<file path="src/rtl/unary_stream_gen_pkg.sv">
// -----------------------------------------------------------------------------
// unary_pkg
// Shared types and elaboration helpers for the unary bitstream generator:
//   mode_e            stream coding (temporal counter or rate-coded LFSR)
//   ustream_state_e   controller states IDLE / RUN / DRAIN
//   lfsr_taps()       maximal-length Fibonacci tap masks for widths 4..16
//   ustream_cfg_ok()  parameter legality (WIDTH in 4..16, SEED non-zero)
// -----------------------------------------------------------------------------
package unary_pkg;

  typedef enum logic {
    MODE_TEMPORAL = 1'b0,
    MODE_RATE     = 1'b1
  } mode_e;

  typedef enum logic [1:0] {
    USTREAM_IDLE  = 2'd0,
    USTREAM_RUN   = 2'd1,
    USTREAM_DRAIN = 2'd2
  } ustream_state_e;

  localparam int unsigned WIDTH_MIN = 4;
  localparam int unsigned WIDTH_MAX = 16;

  // Feedback masks (bit k = register bit k) for a left-shifting Fibonacci LFSR.
  // Each mask is a primitive polynomial, so a non-zero state visits every
  // value 1..2^width-1 exactly once per period.
  function automatic logic [15:0] lfsr_taps(input int unsigned width);
    logic [15:0] taps;
    case (width)
      4:       taps = 16'h000C;
      5:       taps = 16'h0014;
      6:       taps = 16'h0030;
      7:       taps = 16'h0060;
      8:       taps = 16'h00B8;
      9:       taps = 16'h0110;
      10:      taps = 16'h0240;
      11:      taps = 16'h0500;
      12:      taps = 16'h0829;
      13:      taps = 16'h100D;
      14:      taps = 16'h2015;
      15:      taps = 16'h6000;
      16:      taps = 16'hD008;
      default: taps = 16'h0000;
    endcase
    return taps;
  endfunction

  // The seed must be non-zero within the register width, otherwise the LFSR
  // locks up at zero and the rate stream loses its exact-count property.
  function automatic bit ustream_cfg_ok(input int unsigned width, input int unsigned seed);
    if (width < WIDTH_MIN || width > WIDTH_MAX) return 1'b0;
    return (seed & ((32'd1 << width) - 32'd1)) != 32'd0;
  endfunction

endpackage

</file>
<file path="src/rtl/unary_stream_gen_if.sv">
// -----------------------------------------------------------------------------
// unary_stream_gen_if
// Control, operand and stream signals of unary_stream_gen.
//   master: start, mode, en, in driven; busy, stream_out, valid_out, done seen
//   slave : the generator side
// Optional UNARY_STREAM_POPCNT_EN adds cnt_out (per-channel 1s counters).
// -----------------------------------------------------------------------------
interface unary_stream_gen_if #(
  parameter int unsigned WIDTH    = 8,
  parameter int unsigned CHANNELS = 16
);

  logic                               start;
  logic                               mode;
  logic                               en;
  logic [CHANNELS-1:0][WIDTH-1:0]     in;
  logic                               busy;
  logic [CHANNELS-1:0]                stream_out;
  logic                               valid_out;
  logic                               done;
`ifdef UNARY_STREAM_POPCNT_EN
  logic [CHANNELS-1:0][WIDTH:0]       cnt_out;

  modport master (
    output start, mode, en, in,
    input  busy, stream_out, valid_out, done, cnt_out
  );

  modport slave (
    input  start, mode, en, in,
    output busy, stream_out, valid_out, done, cnt_out
  );
`else
  modport master (
    output start, mode, en, in,
    input  busy, stream_out, valid_out, done
  );

  modport slave (
    input  start, mode, en, in,
    output busy, stream_out, valid_out, done
  );
`endif

endinterface

</file>
<file path="src/rtl/unary_stream_gen_lfsr.sv">
// -----------------------------------------------------------------------------
// lfsr_rng
// WIDTH-bit maximal-length Fibonacci LFSR used as the rate-mode comparison
// sequence.
//   clk, rst  clock and synchronous active-high reset (state <= seed)
//   load      reload state with seed (takes priority over step)
//   step      advance one position
//   seed      reload value, must be non-zero
//   state     current LFSR value
// -----------------------------------------------------------------------------
module lfsr_rng
  import unary_pkg::*;
#(
  parameter int unsigned WIDTH = 8
) (
  input  logic             clk,
  input  logic             rst,
  input  logic             load,
  input  logic             step,
  input  logic [WIDTH-1:0] seed,
  output logic [WIDTH-1:0] state
);

  localparam logic [15:0]      TAPS_FULL = lfsr_taps(WIDTH);
  localparam logic [WIDTH-1:0] TAPS      = TAPS_FULL[WIDTH-1:0];

  logic feedback;

  assign feedback = ^(state & TAPS);

  // NOTE: sequential state uses non-blocking assignments so every flop samples
  // the pre-edge value of its inputs regardless of block ordering.
  always_ff @(posedge clk) begin
    if (rst || load) begin
      state <= seed;
    end else if (step) begin
      state <= {state[WIDTH-2:0], feedback};
    end
  end

endmodule

</file>
<file path="src/rtl/unary_stream_gen.sv">
// -----------------------------------------------------------------------------
// unary_stream_gen
// Multi-channel unary bitstream generator. A start in IDLE latches CHANNELS
// operands and the coding mode, then one stream bit per channel is produced
// for each of the 2^WIDTH enabled RUN cycles: stream_out[i] = in_q[i] > rng.
// rng is the index itself (temporal / thermometer) or 0 followed by the LFSR
// sequence (rate). Either way every value 0..2^WIDTH-1 is compared exactly
// once, so channel i emits exactly in_q[i] ones per stream.
//   clk, rst       clock, synchronous active-high reset
//   bus (slave)    start, mode, en, in -> busy, stream_out, valid_out, done
// Optional feature macro: UNARY_STREAM_POPCNT_EN adds bus.cnt_out, the
// per-channel count of emitted 1s, cleared on an accepted start.
// -----------------------------------------------------------------------------
module unary_stream_gen
  import unary_pkg::*;
#(
  parameter int unsigned WIDTH    = 8,
  parameter int unsigned CHANNELS = 16,
  parameter int unsigned SEED     = 1
) (
  input  logic               clk,
  input  logic               rst,
  unary_stream_gen_if.slave  bus
);

  if (!ustream_cfg_ok(WIDTH, SEED)) begin : g_cfg_check
    $error("unary_stream_gen: WIDTH must be within 4..16 and SEED must be non-zero");
  end

  localparam logic [1:0]       ST_IDLE  = USTREAM_IDLE;
  localparam logic [1:0]       ST_RUN   = USTREAM_RUN;
  localparam logic [1:0]       ST_DRAIN = USTREAM_DRAIN;
  localparam logic [WIDTH-1:0] SEED_W   = SEED[WIDTH-1:0];
  localparam logic [WIDTH-1:0] IDX_LAST = '1;

  logic [1:0]                     state_q;
  mode_e                          mode_q;
  logic [CHANNELS-1:0][WIDTH-1:0] in_q;
  logic [WIDTH-1:0]               idx_q;
  logic [CHANNELS-1:0]            stream_q;
  logic                           valid_q;
  logic                           done_q;

  logic                           accept;
  logic                           run_step;
  logic                           lfsr_step;
  logic [WIDTH-1:0]               lfsr_state;
  logic [WIDTH-1:0]               rng;
  logic [CHANNELS-1:0]            cmp;

  assign accept   = (state_q == ST_IDLE) && bus.start;
  assign run_step = (state_q == ST_RUN) && bus.en;

  // The rate stream compares 0 first and then the LFSR values, so the LFSR
  // only moves once idx has left zero; it therefore reads SEED at idx = 1.
  assign lfsr_step = run_step && (mode_q == MODE_RATE) && (idx_q != '0);
  assign rng       = ((mode_q == MODE_RATE) && (idx_q != '0)) ? lfsr_state : idx_q;

  lfsr_rng #(
    .WIDTH (WIDTH)
  ) u_lfsr (
    .clk   (clk),
    .rst   (rst),
    .load  (accept),
    .step  (lfsr_step),
    .seed  (SEED_W),
    .state (lfsr_state)
  );

  // NOTE: a combinational block assigns a default to every output before any
  // conditional update so no path leaves a value held, which would infer a latch.
  always_comb begin
    cmp = '0;
    for (int i = 0; i < CHANNELS; i++) begin
      cmp[i] = in_q[i] > rng;
    end
  end

  // NOTE: the operand bank in_q is reset along with the control flops because
  // an aborted run must leave no operand behind; plain data stores without
  // that need are usually left unreset.
  always_ff @(posedge clk) begin
    if (rst) begin
      state_q  <= ST_IDLE;
      mode_q   <= MODE_TEMPORAL;
      in_q     <= '0;
      idx_q    <= '0;
      stream_q <= '0;
      valid_q  <= 1'b0;
      done_q   <= 1'b0;
    end else begin
      valid_q <= run_step;
      done_q  <= run_step && (idx_q == IDX_LAST);
      case (state_q)
        ST_IDLE: begin
          if (bus.start) begin
            state_q <= ST_RUN;
            mode_q  <= mode_e'(bus.mode);
            in_q    <= bus.in;
            idx_q   <= '0;
          end
        end
        ST_RUN: begin
          if (bus.en) begin
            stream_q <= cmp;
            idx_q    <= idx_q + WIDTH'(1);
            if (idx_q == IDX_LAST) begin
              state_q <= ST_DRAIN;
            end
          end
        end
        ST_DRAIN: begin
          state_q <= ST_IDLE;
        end
        default: begin
          state_q <= ST_IDLE;
        end
      endcase
    end
  end

  assign bus.busy       = (state_q != ST_IDLE);
  assign bus.stream_out = stream_q;
  assign bus.valid_out  = valid_q;
  assign bus.done       = done_q;

`ifdef UNARY_STREAM_POPCNT_EN
  // Counts follow the registered stream, so the last increment lands with the
  // DRAIN edge and the totals are final from the cycle after done.
  logic [CHANNELS-1:0][WIDTH:0] cnt_q;

  always_ff @(posedge clk) begin
    if (rst || accept) begin
      cnt_q <= '0;
    end else if (valid_q) begin
      for (int i = 0; i < CHANNELS; i++) begin
        if (stream_q[i]) begin
          cnt_q[i] <= cnt_q[i] + (WIDTH + 1)'(1);
        end
      end
    end
  end

  assign bus.cnt_out = cnt_q;
`endif

endmodule

</file>
<file path="src/flat_wrapper.sv">
// flat-port wrapper written by rule: the top's interface ports become plain ports
module unary_stream_gen_flat import unary_pkg::*;
#(
  parameter int unsigned WIDTH    = 8,
  parameter int unsigned CHANNELS = 16,
  parameter int unsigned SEED     = 1
)
  (clk, rst, bus_start, bus_mode, bus_en, bus_in, bus_busy, bus_stream_out, bus_valid_out, bus_done);
  unary_stream_gen_if #(.WIDTH(WIDTH), .CHANNELS(CHANNELS)) bus_i ();
  input  logic clk;
  input  logic rst;
  input wire logic [$bits(bus_i.start)-1:0] bus_start;
  input wire logic [$bits(bus_i.mode)-1:0] bus_mode;
  input wire logic [$bits(bus_i.en)-1:0] bus_en;
  input wire logic [$bits(bus_i.in)-1:0] bus_in;
  output wire logic [$bits(bus_i.busy)-1:0] bus_busy;
  output wire logic [$bits(bus_i.stream_out)-1:0] bus_stream_out;
  output wire logic [$bits(bus_i.valid_out)-1:0] bus_valid_out;
  output wire logic [$bits(bus_i.done)-1:0] bus_done;
  assign bus_i.start = bus_start;
  assign bus_i.mode = bus_mode;
  assign bus_i.en = bus_en;
  assign bus_i.in = bus_in;
  assign bus_busy = bus_i.busy;
  assign bus_stream_out = bus_i.stream_out;
  assign bus_valid_out = bus_i.valid_out;
  assign bus_done = bus_i.done;
  unary_stream_gen #(.WIDTH(WIDTH), .CHANNELS(CHANNELS), .SEED(SEED)) u_core (.clk(clk), .rst(rst), .bus(bus_i));
endmodule
</file>
<file path="config.mk">
export PLATFORM = asap7
export DESIGN_NAME = unary_stream_gen_flat
export DESIGN_NICKNAME = d
export VERILOG_FILES = /design/src/rtl/unary_stream_gen_pkg.sv /design/src/rtl/unary_stream_gen_if.sv /design/src/rtl/unary_stream_gen_lfsr.sv /design/src/rtl/unary_stream_gen.sv /design/src/flat_wrapper.sv
export SDC_FILE = /design/constraint.sdc
export NUM_CORES = 1
export LEC_CHECK = 0
export BUFFER_PORTS_ARGS = -buffer_cell BUFx2_ASAP7_75t_R
export CAP_MARGIN = 0
export CORE_MARGIN = 1
export CORE_UTILIZATION = 39
export CORNER = TC
export CTS_BUF_LIST = BUFx8_ASAP7_75t_R
export CTS_CLUSTER_SIZE = 20
export DETAILED_ROUTE_END_ITERATION = 16
export PLACE_DENSITY_LB_ADDON = 0.08
export SETUP_SLACK_MARGIN = 15.0
export SYNTH_ARGS = -nofsm -noshare
export SYNTH_HDL_FRONTEND = slang
export SYNTH_SLANG_ARGS = --single-unit
</file>
<file path="constraint.sdc">
# times in ps, capacitances in fF
create_clock -name clk -period 1020 [get_ports clk]
set_input_delay 153 -clock clk [delete_from_list [all_inputs] [get_ports clk]]
set_output_delay 153 -clock clk [all_outputs]
set_load 5 [all_outputs]
</file>
; ---- Word-level counts from Yosys, hierarchy flattened
; Index checks and enable logic that the tools add are counted.
[word_totals]
elab_cells = 69
out_inout_bits = 19
in_bits = 133
register_bits = 165
[op_classes]
n_addsub = 1
n_eq_ne = 5
n_mux = 8
order_cmp = 16
n_reduce_logical = 16
[op_table]
columns = cell, n
row1 = > comparator 8 bit, 16
row2 = 2-to-1 mux 8 bit, 3
row3 = case mux 8 bit (2 select lines), 1
row4 = "adder 8 x 1 -> 8 bit, second input constant", 1
row5 = "equality test 8 bit, second input constant", 1
row6 = nonzero test 8 bit, 1
row7 = parity 8 bit, 1
row8 = logical AND 1 bit, 6
row9 = 2-to-1 mux 2 bit, 3
row10 = "inequality test 2 bit, second input constant", 3
row11 = AND reduction 3 bit, 2
row12 = case mux 2 bit (2 select lines), 1
row13 = AND reduction 2 bit, 2
row14 = nonzero test 2 bit, 2
row15 = "equality test 2 x 1 -> 1 bit, second input constant", 1
row16 = zero test 2 bit, 1
row17 = logical OR 1 bit, 1

; ---- Depth between registers and ports, before layout
; Gate-level depths: netlist of run 1.
[depth]
word_depth = 4
ltp_mapped = 11
ltp_nobuf = 7

; ---- Modules after synthesis
; A second synthesis of run 1 with hierarchy kept.
[hier_totals]
hier_cells = 1013
area_unflattened_um2 = 139.122
[by_module_without_submodules]
columns = module, cells_each, instances, area_per_inst_um2, seq_area_each_um2
row1 = unary_stream_gen, 965, 1, 132.838, 45.781
row2 = lfsr_rng, 48, 1, 6.284, 2.333

; ---- Least setup slack after synthesis of run 1
; No wires, ideal clock.
[synth_timing]
path_kind = reg2reg
start = register u_core.idx_q[3]
end = register u_core.stream_q[13], in the netlist u_core.bus.stream_out[13]
path_buffers = 2
required_time_ps = 999.6
setup_time_ps = 20.4
setup_slack_ps = 630.9
path_stages_with_launch = 10
arrival_time_ps = 368.7
period_less_slack_ps = 389.1
cell_sequence = DFFHQNx1 > AND4x1 > BUFx3 > AOI221x1 > BUFx6f > XNOR2x1 > OR4x1 > AO221x1 > NAND3x1 > AO32x2
[synth_between]
elab_chain_cells = 4
[synth_rtl]
columns = element, line_no
row1 = start: declaration, unary_stream_gen.sv:39  ; logic [WIDTH-1:0] idx_q;
row2 = start signal: assignment, unary_stream_gen.sv:106  ; idx_q <= idx_q + WIDTH'(1);
row3 = nonzero test 8 bit, unary_stream_gen.sv:57  ; assign rng = ((mode_q == MODE_RATE) && (idx_q != '0)) ? lfsr_state : idx_q;
row4 = logical AND 1 bit, unary_stream_gen.sv:57
row5 = 2-to-1 mux 8 bit (*), unary_stream_gen.sv:57
row6 = > comparator 8 bit (*), unary_stream_gen.sv:75  ; cmp[i] = in_q[i] > rng;
row7 = end signal: assignment, unary_stream_gen.sv:105  ; stream_q <= cmp;
row8 = end: declaration, unary_stream_gen.sv:40  ; logic [CHANNELS-1:0] stream_q;
; Every way passes the cells marked *; elsewhere a longest branch is shown, timed or not.
; A chain may end at the register's enable or synchronous reset.

; ---- Final worst setup path of run 1
[layout_timing]
start = register u_core.idx_q[0]
end = register u_core.stream_q[9], in the netlist u_core.bus.stream_out[9]
; Same word-level chain as after synthesis.

==> run_results.csv, run 1 <==
group,metric,value,unit
setup_path,path_cells,"AND4x1 -> AOI221x1 -> BUFx3 -> XNOR2x2 -> OR5x1 -> AO221x1 -> OA211x2 -> OAI22x1",
sta,post-route-min-period,561.3,ps
cts,ctsResizeCount,0,
die,floorplan.die.width,21.10,um
sta,timing.final.setup_violations,0,
cts,clkTransAtPathRegs,18,ps
placed_design,port-buffer-count,151,
status,run_status,"completed",
sta,period_share,0.5503,
power_and_ir_drop,post-layout-total-power,493.7,uW
placed_design,detailed_place.area,151.5,um^2
setup_path,timing_worst_setup_path_type,"reg2reg",
finish,fillCellCount,1795,
detailed_routing,detail_route.iter0.violations,219,
detailed_routing,via_total_after_detailed_routing,9945,
synth,syn_nets,1168,
cts,cts.root.buffer_cell,"BUFx8_ASAP7_75t_R",
setup_path,start_kind,"flip-flop",
setup_path,timing.critical_path.buf_inv,1,
setup_path,cpMaxStageDelayCell,"AOI221x1_ASAP7_75t_R",
detailed_routing,wl_m2,1.447,mm
synth,syn_area_per_cell,0.1374,um^2
sta,final_hold_vio_count,0,
synth,post-synth-top-area-fraction,0.3383,
synth,synth_cell_type_count,38,
global_routing,grt_first_pass_wirelength,4.890,mm
power_and_ir_drop,vdd_ir_drop_max,0.0009372,V
die,floorplan.die_area,445.0,um^2
setup_path,cp.arrival,611,ps
min_path,holdCritPathClass,"reg2reg",
die,rows,70,
die,fp.coreArea,360.3,um^2
setup_path,kind_of_capture_point_of_the_worst_setup_path,"flip-flop",
synth,yosysSeqAreaShare,0.3383,
global_routing,globalRouteTotalUtil,0.08617,
global_routing,grt_max_degree,136,
setup_path,crit_path_max_fanout,35,
cts,h-tree-depth,4,
global_routing,global_route.overflow_total,0,
synth,synth.cell_area,142.2,um^2
power_and_ir_drop,power_leakage,0.1331,uW
detailed_routing,antenna_violating_nets_post_route,0,
detailed_routing,via_to_cell_ratio,7.757,
placed_design,dpl.hpwl,2.121,mm
synth,post_synth_main_area_contributors,"DFFHQNx1_ASAP7_75t_R (34%), OA211x2_ASAP7_75t_R (13%), XNOR2x2_ASAP7_75t_R (12%)",
cts,clk_latency,67,ps
sta,grt_setup_unrepaired,"no",
setup_path,critPathMaxStageDelay,109,ps
finish,flow.area_growth_from_synthesis,10.09,%
sta,max_clock_freq,1782,MHz
finish,drive_above_1_share,0.4676,
finish,stdcell_area,156.6,um^2
finish,final_nets,1262,
finish,finish.utilization,0.4346,
die,floorplan.io_pins,152,
synth,netlist.top_cell.by_area,"DFFHQNx1_ASAP7_75t_R",
sta,final_total_negative_setup_slack,0,ps
detailed_routing,drc,0,
sta,slew_headroom,0.1886,
synth,synthesis.instances,1035,
global_routing,first_global_vias,9023,
cts,numCtsBuffers,17,
sta,final-max-slew-violation-count,0,
synth,yosys_register_bits,165,
sta,worst_slew_pin_slew,259.6,ps
die,die_height,21.10,um
placed_design,gp_congestion,0.5407,
setup_path,required_time_of_the_critical_path,1070,ps
synth,ys_async_sr_fraction,0,
flow_run,drv.max_cap_violation_count,0,
detailed_routing,drt_wl_total,3.229,mm
cts,post-cts-setup-buffers,0,
synth,synth_flop_cell,"DFFHQNx1_ASAP7_75t_R",
power_and_ir_drop,power_per_cell_area,3153,nW/um^2
die,initial_core_util,0.3948,
setup_path,crit_family,"compound AO/OA/AOI/OAI gates",
detailed_routing,m3_wl_post_dr,1.496,mm
cts,max-clock-path-buffers,2,
sta,clock_skew_after_layout,4.772,ps
synth,ys_warn_count,1,
cts,cts_hold_repair.buffers,0,
cts,clkSinkCount,165,
detailed_routing,wl_m4,187,um
finish,n_antenna_cell,0,
detailed_routing,detail_route.first_pass.iterations,4,
cts,tritoncts,"built",
detailed_routing,route.detailed.wl_per_inst,2.519,um
## registers in the layout, summed over array words and instances (netlist names)
signal and count:
u_core.in_q 128, u_core.bus.done 1, u_core.mode_q 1, u_core.bus.valid_out 1, u_core.idx_q 8, u_core.state_q 2, u_core.u_lfsr.state 8, u_core.bus.stream_out 16
## synth_stat cells (8+ instances only)
master / n
OA211x2_ASAP7_75t_R: 157
AO21x1_ASAP7_75t_R: 18
OR2x2_ASAP7_75t_R: 11
INVx1_ASAP7_75t_R: 61
OR4x1_ASAP7_75t_R: 20
OR3x1_ASAP7_75t_R: 14
BUFx2_ASAP7_75t_R: 72
OR5x1_ASAP7_75t_R: 12
NAND2x1_ASAP7_75t_R: 190
AO221x1_ASAP7_75t_R: 29
DFFHQNx1_ASAP7_75t_R: 165
OAI22x1_ASAP7_75t_R: 12
AO32x1_ASAP7_75t_R: 14
AO22x1_ASAP7_75t_R: 9
MAJx2_ASAP7_75t_R: 14
BUFx3_ASAP7_75t_R: 8
AND2x2_ASAP7_75t_R: 21
NOR2x1_ASAP7_75t_R: 10
AND4x1_ASAP7_75t_R: 12
XNOR2x2_ASAP7_75t_R: 106
OA22x2_ASAP7_75t_R: 16
## placed cells by master (no fill, tap or decap), types with 14 or more instances in the layout
master                netlist  layout
AO221x1_ASAP7_75t_R        29      29
AND2x2_ASAP7_75t_R         21      21
XNOR2x2_ASAP7_75t_R       106     106
OR4x1_ASAP7_75t_R          20      20
OA22x2_ASAP7_75t_R         16      16
AO32x1_ASAP7_75t_R         14      14
MAJx2_ASAP7_75t_R          14      14
BUFx8_ASAP7_75t_R           0      21
BUFx2_ASAP7_75t_R          72     151
DFFHQNx1_ASAP7_75t_R      165     165
NAND2x1_ASAP7_75t_R       190     190
AO21x1_ASAP7_75t_R         18      18
OR3x1_ASAP7_75t_R          14      14
INVx1_ASAP7_75t_R          61      61
OA211x2_ASAP7_75t_R       157     157
## power breakdown
part / switching [uW] / total (uW) / internal [uW]
clock: 74.8 / 149 / 74.3
combinational: 48.5 / 117 / 68.8
sequential: 17.5 / 227 / 210
## through the flow
| stage | hold slack [ps] | cells | setup slack, ps |
|---|---|---|---|
| 6_report | 53.55 | 1282 | 458.7 |
| 5_1_grt | 55.36 | 1282 | 441.6 |
| 4_1_cts | 53.24 | 1281 | 461.8 |
| 3_5_place_dp | 52.24 | 1249 | 466.5 |
| 3_3_place_gp | 52.69 | 1249 | 471.3 |
| 2_1_floorplan | 50.65 | 1035 | 630.9 |
## logic make-up after synthesis
family                     after synthesis  synth area share
DFF                                    165            0.3383
AOI/OAI and AO/OA                      284            0.2521
xor gates and xnor gates               113            0.1275
adders and majority gates               14           0.01292
buffers and inverters                  147           0.06632
and+or+nand+nor                        312            0.2029
## metal layers
| layer | global-route usage | share of wire |
|---|---|---|
| M7 | 0 | 0 |
| M6 | 0 | 0 |
| M5 | 0.02231 | 0.030 |
| M4 | 0.02651 | 0.058 |
| M3 | 0.1636 | 0.46 |
| M2 | 0.2090 | 0.45 |
## worst paths after layout
| check | start | end | slack (ps) | cells past startpoint |
|---|---|---|---|---|
| max | u_core.idx_q[0] | u_core.bus.stream_out[9] | 459 | 8 |
| min | u_core.bus.stream_out[1] | u_core.bus.stream_out[1] | 54 | 1 |
| max reg2reg | u_core.idx_q[0] | u_core.bus.stream_out[9] | 459 | 8 |
| min reg2reg | u_core.bus.stream_out[1] | u_core.bus.stream_out[1] | 54 | 1 |
## layout make-up
| type | instances | area [um^2] | area share |
|---|---|---|---|
| clock buffers | 21 | 3.674 | 0.02347 |
| clock inverters | 11 | 0.9185 | 0.005866 |
| flip-flops and latches | 165 | 48.11 | 0.3073 |
| inverters | 61 | 2.697 | 0.01723 |
| repair buffers | 161 | 12.41 | 0.07924 |
| well taps | 140 | 4.082 | 0.02607 |
| multi-input cells | 723 | 84.68 | 0.5408 |
Power figures use the tool's default switching activity.
==> run 2, diff against run 1 <==
==> constraint.sdc (replaced) <==
# times in ps, capacitances in fF
create_clock -name clk -period 485 [get_ports clk]
set_input_delay 72.75 -clock clk [delete_from_list [all_inputs] [get_ports clk]]
set_output_delay 72.75 -clock clk [all_outputs]
set_load 5 [all_outputs]
==> run 2 against run 1 <==
Against the previous run: critical path depth stayed put; largest power group unchanged; die area did not move; highest routed layer unchanged; hold slack got worse by 26 ps; fmax is 31% higher; critical endpoint unchanged.
==> run_results.csv, run 2 (synthesized netlist as in run 1, its figures left out) <==
group,metric,value,unit
status,run_status,"completed",
die,die_height,21.10,um
sta,slew_headroom,0.4841,
setup_path,cpMaxStageDelayCell,"DFFHQNx1_ASAP7_75t_R",
cts,clkTransAtPathRegs,20,ps
global_routing,globalRouteTotalUtil,0.08785,
detailed_routing,drt_wl_total,3.255,mm
setup_path,critical_path_startpoint,"u_core.mode_q",
finish,n_antenna_cell,0,
finish,largest_register,"u_core.in_q",
setup_path,required_time_of_the_critical_path,536,ps
setup_path,critPathMaxStageDelay,92,ps
sta,worst_slew_pin_slew,165.1,ps
detailed_routing,m3_wl_post_dr,1.498,mm
setup_path,r2r_cells,8,
detailed_routing,detail_route.first_pass.iterations,4,
sta,clock_skew_after_layout,4.791,ps
placed_design,dpl.hpwl,2.244,mm
die,initial_core_util,0.3948,
die,rows,70,
cts,ctsResizeCount,0,
min_path,hold_path_depth,2,
global_routing,grt_first_pass_wirelength,4.998,mm
power_and_ir_drop,post-layout-total-power,1022,uW
global_routing,first_global_vias,9225,
detailed_routing,wl_m4,196,um
flow_run,drv.max_cap_violation_count,0,
detailed_routing,via_total_after_detailed_routing,9927,
detailed_routing,wl_m2,1.473,mm
cts,tritoncts,"built",
sta,final_total_negative_setup_slack,0,ps
cts,cts.root.buffer_cell,"BUFx8_ASAP7_75t_R",
setup_path,start_kind,"flip-flop",
detailed_routing,route.detailed.wl_per_inst,2.512,um
min_path,holdCritPathClass,"in2reg",
placed_design,gp_congestion,0.5370,
sta,final_hold_vio_count,0,
sta,timing.final.setup_violations,0,
power_and_ir_drop,power.net_switching,301.7,uW
cts,numCtsBuffers,17,
die,floorplan.die.width,21.10,um
sta,post-route-min-period,429.6,ps
detailed_routing,drc,0,
cts,clk_latency,67,ps
die,floorplan.io_pins,152,
finish,commonest_non_fill_non_tap_cell_in_the_layout,"NAND2x1_ASAP7_75t_R",
finish,drive_above_1_share,0.4740,
sta,period_share,0.8857,
setup_path,path_cells,"INVx1 -> AOI221x1 -> BUFx6f -> XNOR2x2 -> OR5x1 -> AO221x1 -> OA211x2 -> OAI22x1",
sta,final-max-slew-violation-count,0,
power_and_ir_drop,switching_share,0.2951,
cts,h-tree-depth,4,
finish,flow.area_growth_from_synthesis,10.51,%
die,fp.coreArea,360.3,um^2
power_and_ir_drop,power_leakage,0.1347,uW
finish,most-common-layout-cells,"NAND2x1_ASAP7_75t_R (190), DFFHQNx1_ASAP7_75t_R (165), OA211x2_ASAP7_75t_R (157)",
detailed_routing,detail_route.iter0.violations,247,
finish,final_nets,1276,
setup_path,cp.arrival,481,ps
global_routing,global_route.overflow_total,0,
power_and_ir_drop,combinationalPowerShare,0.239,
setup_path,reg2reg_from,"u_core.mode_q",
power_and_ir_drop,power.share.clock,0.293,
cts,max-clock-path-buffers,2,
global_routing,m2_usage,0.2153,
power_and_ir_drop,power_per_cell_area,6504,nW/um^2
cts,post-cts-setup-buffers,0,
detailed_routing,antenna_violating_nets_post_route,0,
min_path,holdCritStartpoint,"rst",
sta,grt_setup_unrepaired,"no",
global_routing,m3_usage,0.1659,
sta,max_clock_freq,2328,MHz
finish,largest_register_ff_count,128,
cts,cts_hold_repair.buffers,0,
global_routing,top_usage_layer,"M2",
global_routing,use_m4,0.02737,
die,floorplan.die_area,445.0,um^2
global_routing,grt_max_degree,65,
setup_path,kind_of_capture_point_of_the_worst_setup_path,"flip-flop",
power_and_ir_drop,internal-power,720.4,uW
finish,fillCellCount,1842,
detailed_routing,via_to_cell_ratio,7.660,
cts,clkSinkCount,165,
setup_path,timing_worst_setup_path_type,"reg2reg",
power_and_ir_drop,vdd_ir_drop_max,0.002448,V
power_and_ir_drop,power_frac_seq,0.468,
setup_path,crit_path_max_fanout,43,
placed_design,port-buffer-count,151,
run 2: cell count changes in the layout (fill, tap and decap cells not counted), sizes merged:
cell / before / now
BUF: 182 / 193
INV: 72 / 75
run 2: final timing paths:
kind                                                  to  slack (ps)
worst max-delay path            u_core.bus.stream_out[9]          55
worst min-delay path                     u_core.idx_q[1]          28
worst min register to register  u_core.bus.stream_out[1]          53
worst max register to register  u_core.bus.stream_out[9]          55
run 2: worst max-delay path, delay by kind of cell, from the launching register on:
| family | cells | cell delay, ps |
|---|---|---|
| buf+inv | 2 | 98 |
| xor+xnor | 1 | 46 |
| flops | 1 | 92 |
| simple gates | 1 | 50 |
| compound gates | 4 | 116 |
run 2: routing by layer:
layer,part of all wire,vias up
M1,-,3942
M2,0.45,5495
M3,0.46,392
M4,0.060,98
M5,0.026,0
M6,0,0
M7,0,-
run 2: power groups by stage:
stage	combinational (uW)	sequential, uW	clock, uW
floorplan	211	486	0
global placement	245	493	0
detailed placement	245	492	0
CTS	246	479	303
global route	257	480	315
finish	245	478	299
run 2: cell type report:
| cell class | count | area (um^2) | area share |
|---|---|---|---|
| timing repair buffer | 175 | 13.40 | 0.08525 |
| inverter | 61 | 2.697 | 0.01716 |
| multi-input combinational | 723 | 84.68 | 0.5388 |
| tap | 140 | 4.082 | 0.02597 |
| clock inverter | 14 | 1.050 | 0.006679 |
| sequential | 165 | 48.11 | 0.3061 |
| clock buffer | 18 | 3.149 | 0.02004 |
run 2: through the flow:
step	worst slack (ps)	instances	instance area [um^2]	hold WS, ps	utilization
detailed placement	57.70	1264	153.0	52.52	0.4246
finish	55.42	1296	157.2	27.67	0.4363
global route	39.93	1296	157.2	23.85	0.4363
CTS	57.67	1296	157.2	24.97	0.4363
global placement	61.90	1264	153.0	52.52	0.4246
floorplan	95.87	1035	142.2	50.65	-
==> run 3, diff against run 2 <==
--- a/config.mk
+++ b/config.mk
@@ -8,7 +8,7 @@
 export BUFFER_PORTS_ARGS = -buffer_cell BUFx2_ASAP7_75t_R
 export CAP_MARGIN = 0
 export CORE_MARGIN = 1
-export CORE_UTILIZATION = 39
+export CORE_UTILIZATION = 60
 export CORNER = TC
 export CTS_BUF_LIST = BUFx8_ASAP7_75t_R
 export CTS_CLUSTER_SIZE = 20
==> constraint.sdc (replaced) <==
# times in ps, capacitances in fF
create_clock -name clk -period 470 [get_ports clk]
set_input_delay 70.5 -clock clk [delete_from_list [all_inputs] [get_ports clk]]
set_output_delay 70.5 -clock clk [all_outputs]
set_load 5 [all_outputs]
==> run 3 against run 2 <==
Against the previous run: utilization is 24 points higher; total power is 4.6% higher; hold slack worse by 5.2 ps; setup slack worse by 16 ps; critical path type unchanged; critical endpoint is now u_core.bus.stream_out[8]; largest power group unchanged.
==> run_results.csv, run 3 (synthesized netlist as in run 1, its figures left out) <==
group,metric,value,unit
die,floorplan.die.width,17.40,um
detailed_routing,drc,0,
sta,clock_skew_after_layout,5.840,ps
cts,clk_latency,66,ps
finish,finish.utilization,0.6799,
status,run_status,"completed",
die,floorplan.die_area,302.6,um^2
cts,clkSinkCount,165,
setup_path,start_kind,"flip-flop",
power_and_ir_drop,power.share.clock,0.302,
flow_run,drv.max_cap_violation_count,0,
detailed_routing,wl_m2,1.122,mm
detailed_routing,detail_route.first_pass.iterations,4,
finish,most-common-layout-cells,"NAND2x1_ASAP7_75t_R (190), DFFHQNx1_ASAP7_75t_R (165), OA211x2_ASAP7_75t_R (157)",
sta,grt_setup_unrepaired,"no",
cts,ctsResizeCount,0,
die,die_height,17.40,um
power_and_ir_drop,power_per_cell_area,6780,nW/um^2
global_routing,first_global_vias,9317,
cts,numCtsBuffers,17,
detailed_routing,detail_route.iter0.violations,239,
finish,largest_register_ff_count,128,
finish,fillCellCount,1274,
power_and_ir_drop,combinationalPowerShare,0.237,
sta,period_share,0.9161,
die,initial_core_util,0.6134,
power_and_ir_drop,internal-power,751.3,uW
power_and_ir_drop,vdd_ir_drop_max,0.002294,V
cts,tritoncts,"built",
sta,slew_headroom,0.2883,
die,fp.coreArea,231.9,um^2
finish,n_antenna_cell,0,
setup_path,r2r_slack,39,ps
setup_path,cp.arrival,490,ps
placed_design,post-place-cells,1233,
detailed_routing,via_total_after_detailed_routing,10090,
detailed_routing,top_layer_in_use,"M5",
detailed_routing,drt_wl_total,2.822,mm
detailed_routing,antenna_violating_nets_post_route,0,
global_routing,globalRouteTotalUtil,0.1130,
placed_design,gp_congestion,0.5568,
setup_path,kind_of_capture_point_of_the_worst_setup_path,"flip-flop",
sta,final-max-slew-violation-count,0,
detailed_routing,m3_wl_post_dr,1.368,mm
cts,h-tree-depth,4,
cts,cts.root.buffer_cell,"BUFx8_ASAP7_75t_R",
setup_path,crit_path_max_fanout,36,
detailed_routing,route.detailed.wl_per_inst,2.231,um
setup_path,required_time_of_the_critical_path,530,ps
finish,drive_above_1_share,0.4735,
power_and_ir_drop,switching_share,0.2970,
detailed_routing,via_to_cell_ratio,7.972,
die,rows,56,
sta,max_clock_freq,2322,MHz
finish,flow.area_growth_from_synthesis,10.85,%
detailed_routing,wl_m4,218,um
cts,cts_hold_repair.buffers,0,
placed_design,port-buffer-count,151,
global_routing,grt_first_pass_wirelength,4.476,mm
global_routing,grt_max_degree,116,
sta,final_hold_vio_count,0,
min_path,holdCritPathClass,"in2reg",
sta,timing.final.setup_violations,0,
finish,final_nets,1273,
cts,max-clock-path-buffers,2,
global_routing,global_route.overflow_total,0,
placed_design,dpl.hpwl,1.930,mm
finish,commonest_non_fill_non_tap_cell_in_the_layout,"NAND2x1_ASAP7_75t_R",
die,floorplan.io_pins,152,
finish,largest_register,"u_core.in_q",
sta,post-route-min-period,430.6,ps
sta,worst_slew_pin_slew,227.7,ps
sta,final_total_negative_setup_slack,0,ps
power_and_ir_drop,power.net_switching,317.5,uW
power_and_ir_drop,power_frac_seq,0.461,
cts,post-cts-setup-buffers,0,
power_and_ir_drop,power_leakage,0.1359,uW
cts,clkTransAtPathRegs,19,ps
setup_path,timing_worst_setup_path_type,"reg2reg",
finish,final_cell_count_no_fill,1265,
==> run 3: cell count changes in the layout (fill, tap and decap cells not counted), sizes merged <==
cell and delta:
BUF -3, INV -4, CKINVDC +4
==> run 3: worst max-delay path, stage by stage, from the launching register on <==
cell	delay, ps
DFFHQNx1_ASAP7_75t_R	74
AND4x1_ASAP7_75t_R	70
NAND2x1_ASAP7_75t_R	22
OA211x2_ASAP7_75t_R	62
BUFx6f_ASAP7_75t_R	44
XNOR2x2_ASAP7_75t_R	34
OR4x1_ASAP7_75t_R	38
OR4x1_ASAP7_75t_R	38
AO32x1_ASAP7_75t_R	32
==> run 3: per-stage QoR <==
step                      area, um^2  setup WS [ps]  power (uW)  hold slack [ps]
after floorplan                142.2          80.87       719.2            50.65
after CTS                      157.7          48.72        1071            20.63
final                          157.7          39.43        1069            22.43
after global routing           157.7          30.19        1096            21.00
after global placement         152.2          56.45       756.7            55.50
after detailed placement       152.2          48.73       758.3            55.38
==> run 3: worst paths after layout <==
path                            start                        to  cells past startpoint
max reg2reg           u_core.idx_q[1]  u_core.bus.stream_out[8]                      8
max                   u_core.idx_q[1]  u_core.bus.stream_out[8]                      8
min reg2reg  u_core.bus.stream_out[9]  u_core.bus.stream_out[9]                      1
min                               rst         u_core.state_q[0]                      2
==> run 3: power by group through the flow <==
stage	Sequential [uW]	Clock, uW	Combinational, uW
after global placement	508	0	249
after detailed placement	507	0	251
final	492	323	254
after floorplan	502	0	218
after global routing	495	337	264
after CTS	493	326	252
==> run 3: cell type report <==
type | instances | area (um^2) | area share
multi-input combinational | 723 | 84.68 | 0.5371
inverter | 61 | 2.683 | 0.01702
clock buffer | 18 | 3.149 | 0.01998
clock inverter | 14 | 2.274 | 0.01443
timing repair buffer | 172 | 13.49 | 0.08554
sequential | 165 | 48.11 | 0.3052
tap | 112 | 3.266 | 0.02072
==> run 3: metal layers <==
metal,track usage,vias to the layer above
M7,0,-
M6,0,0
M5,0.03423,0
M4,0.02387,117
M3,0.2270,525
M2,0.2657,5506
M1,-,3937
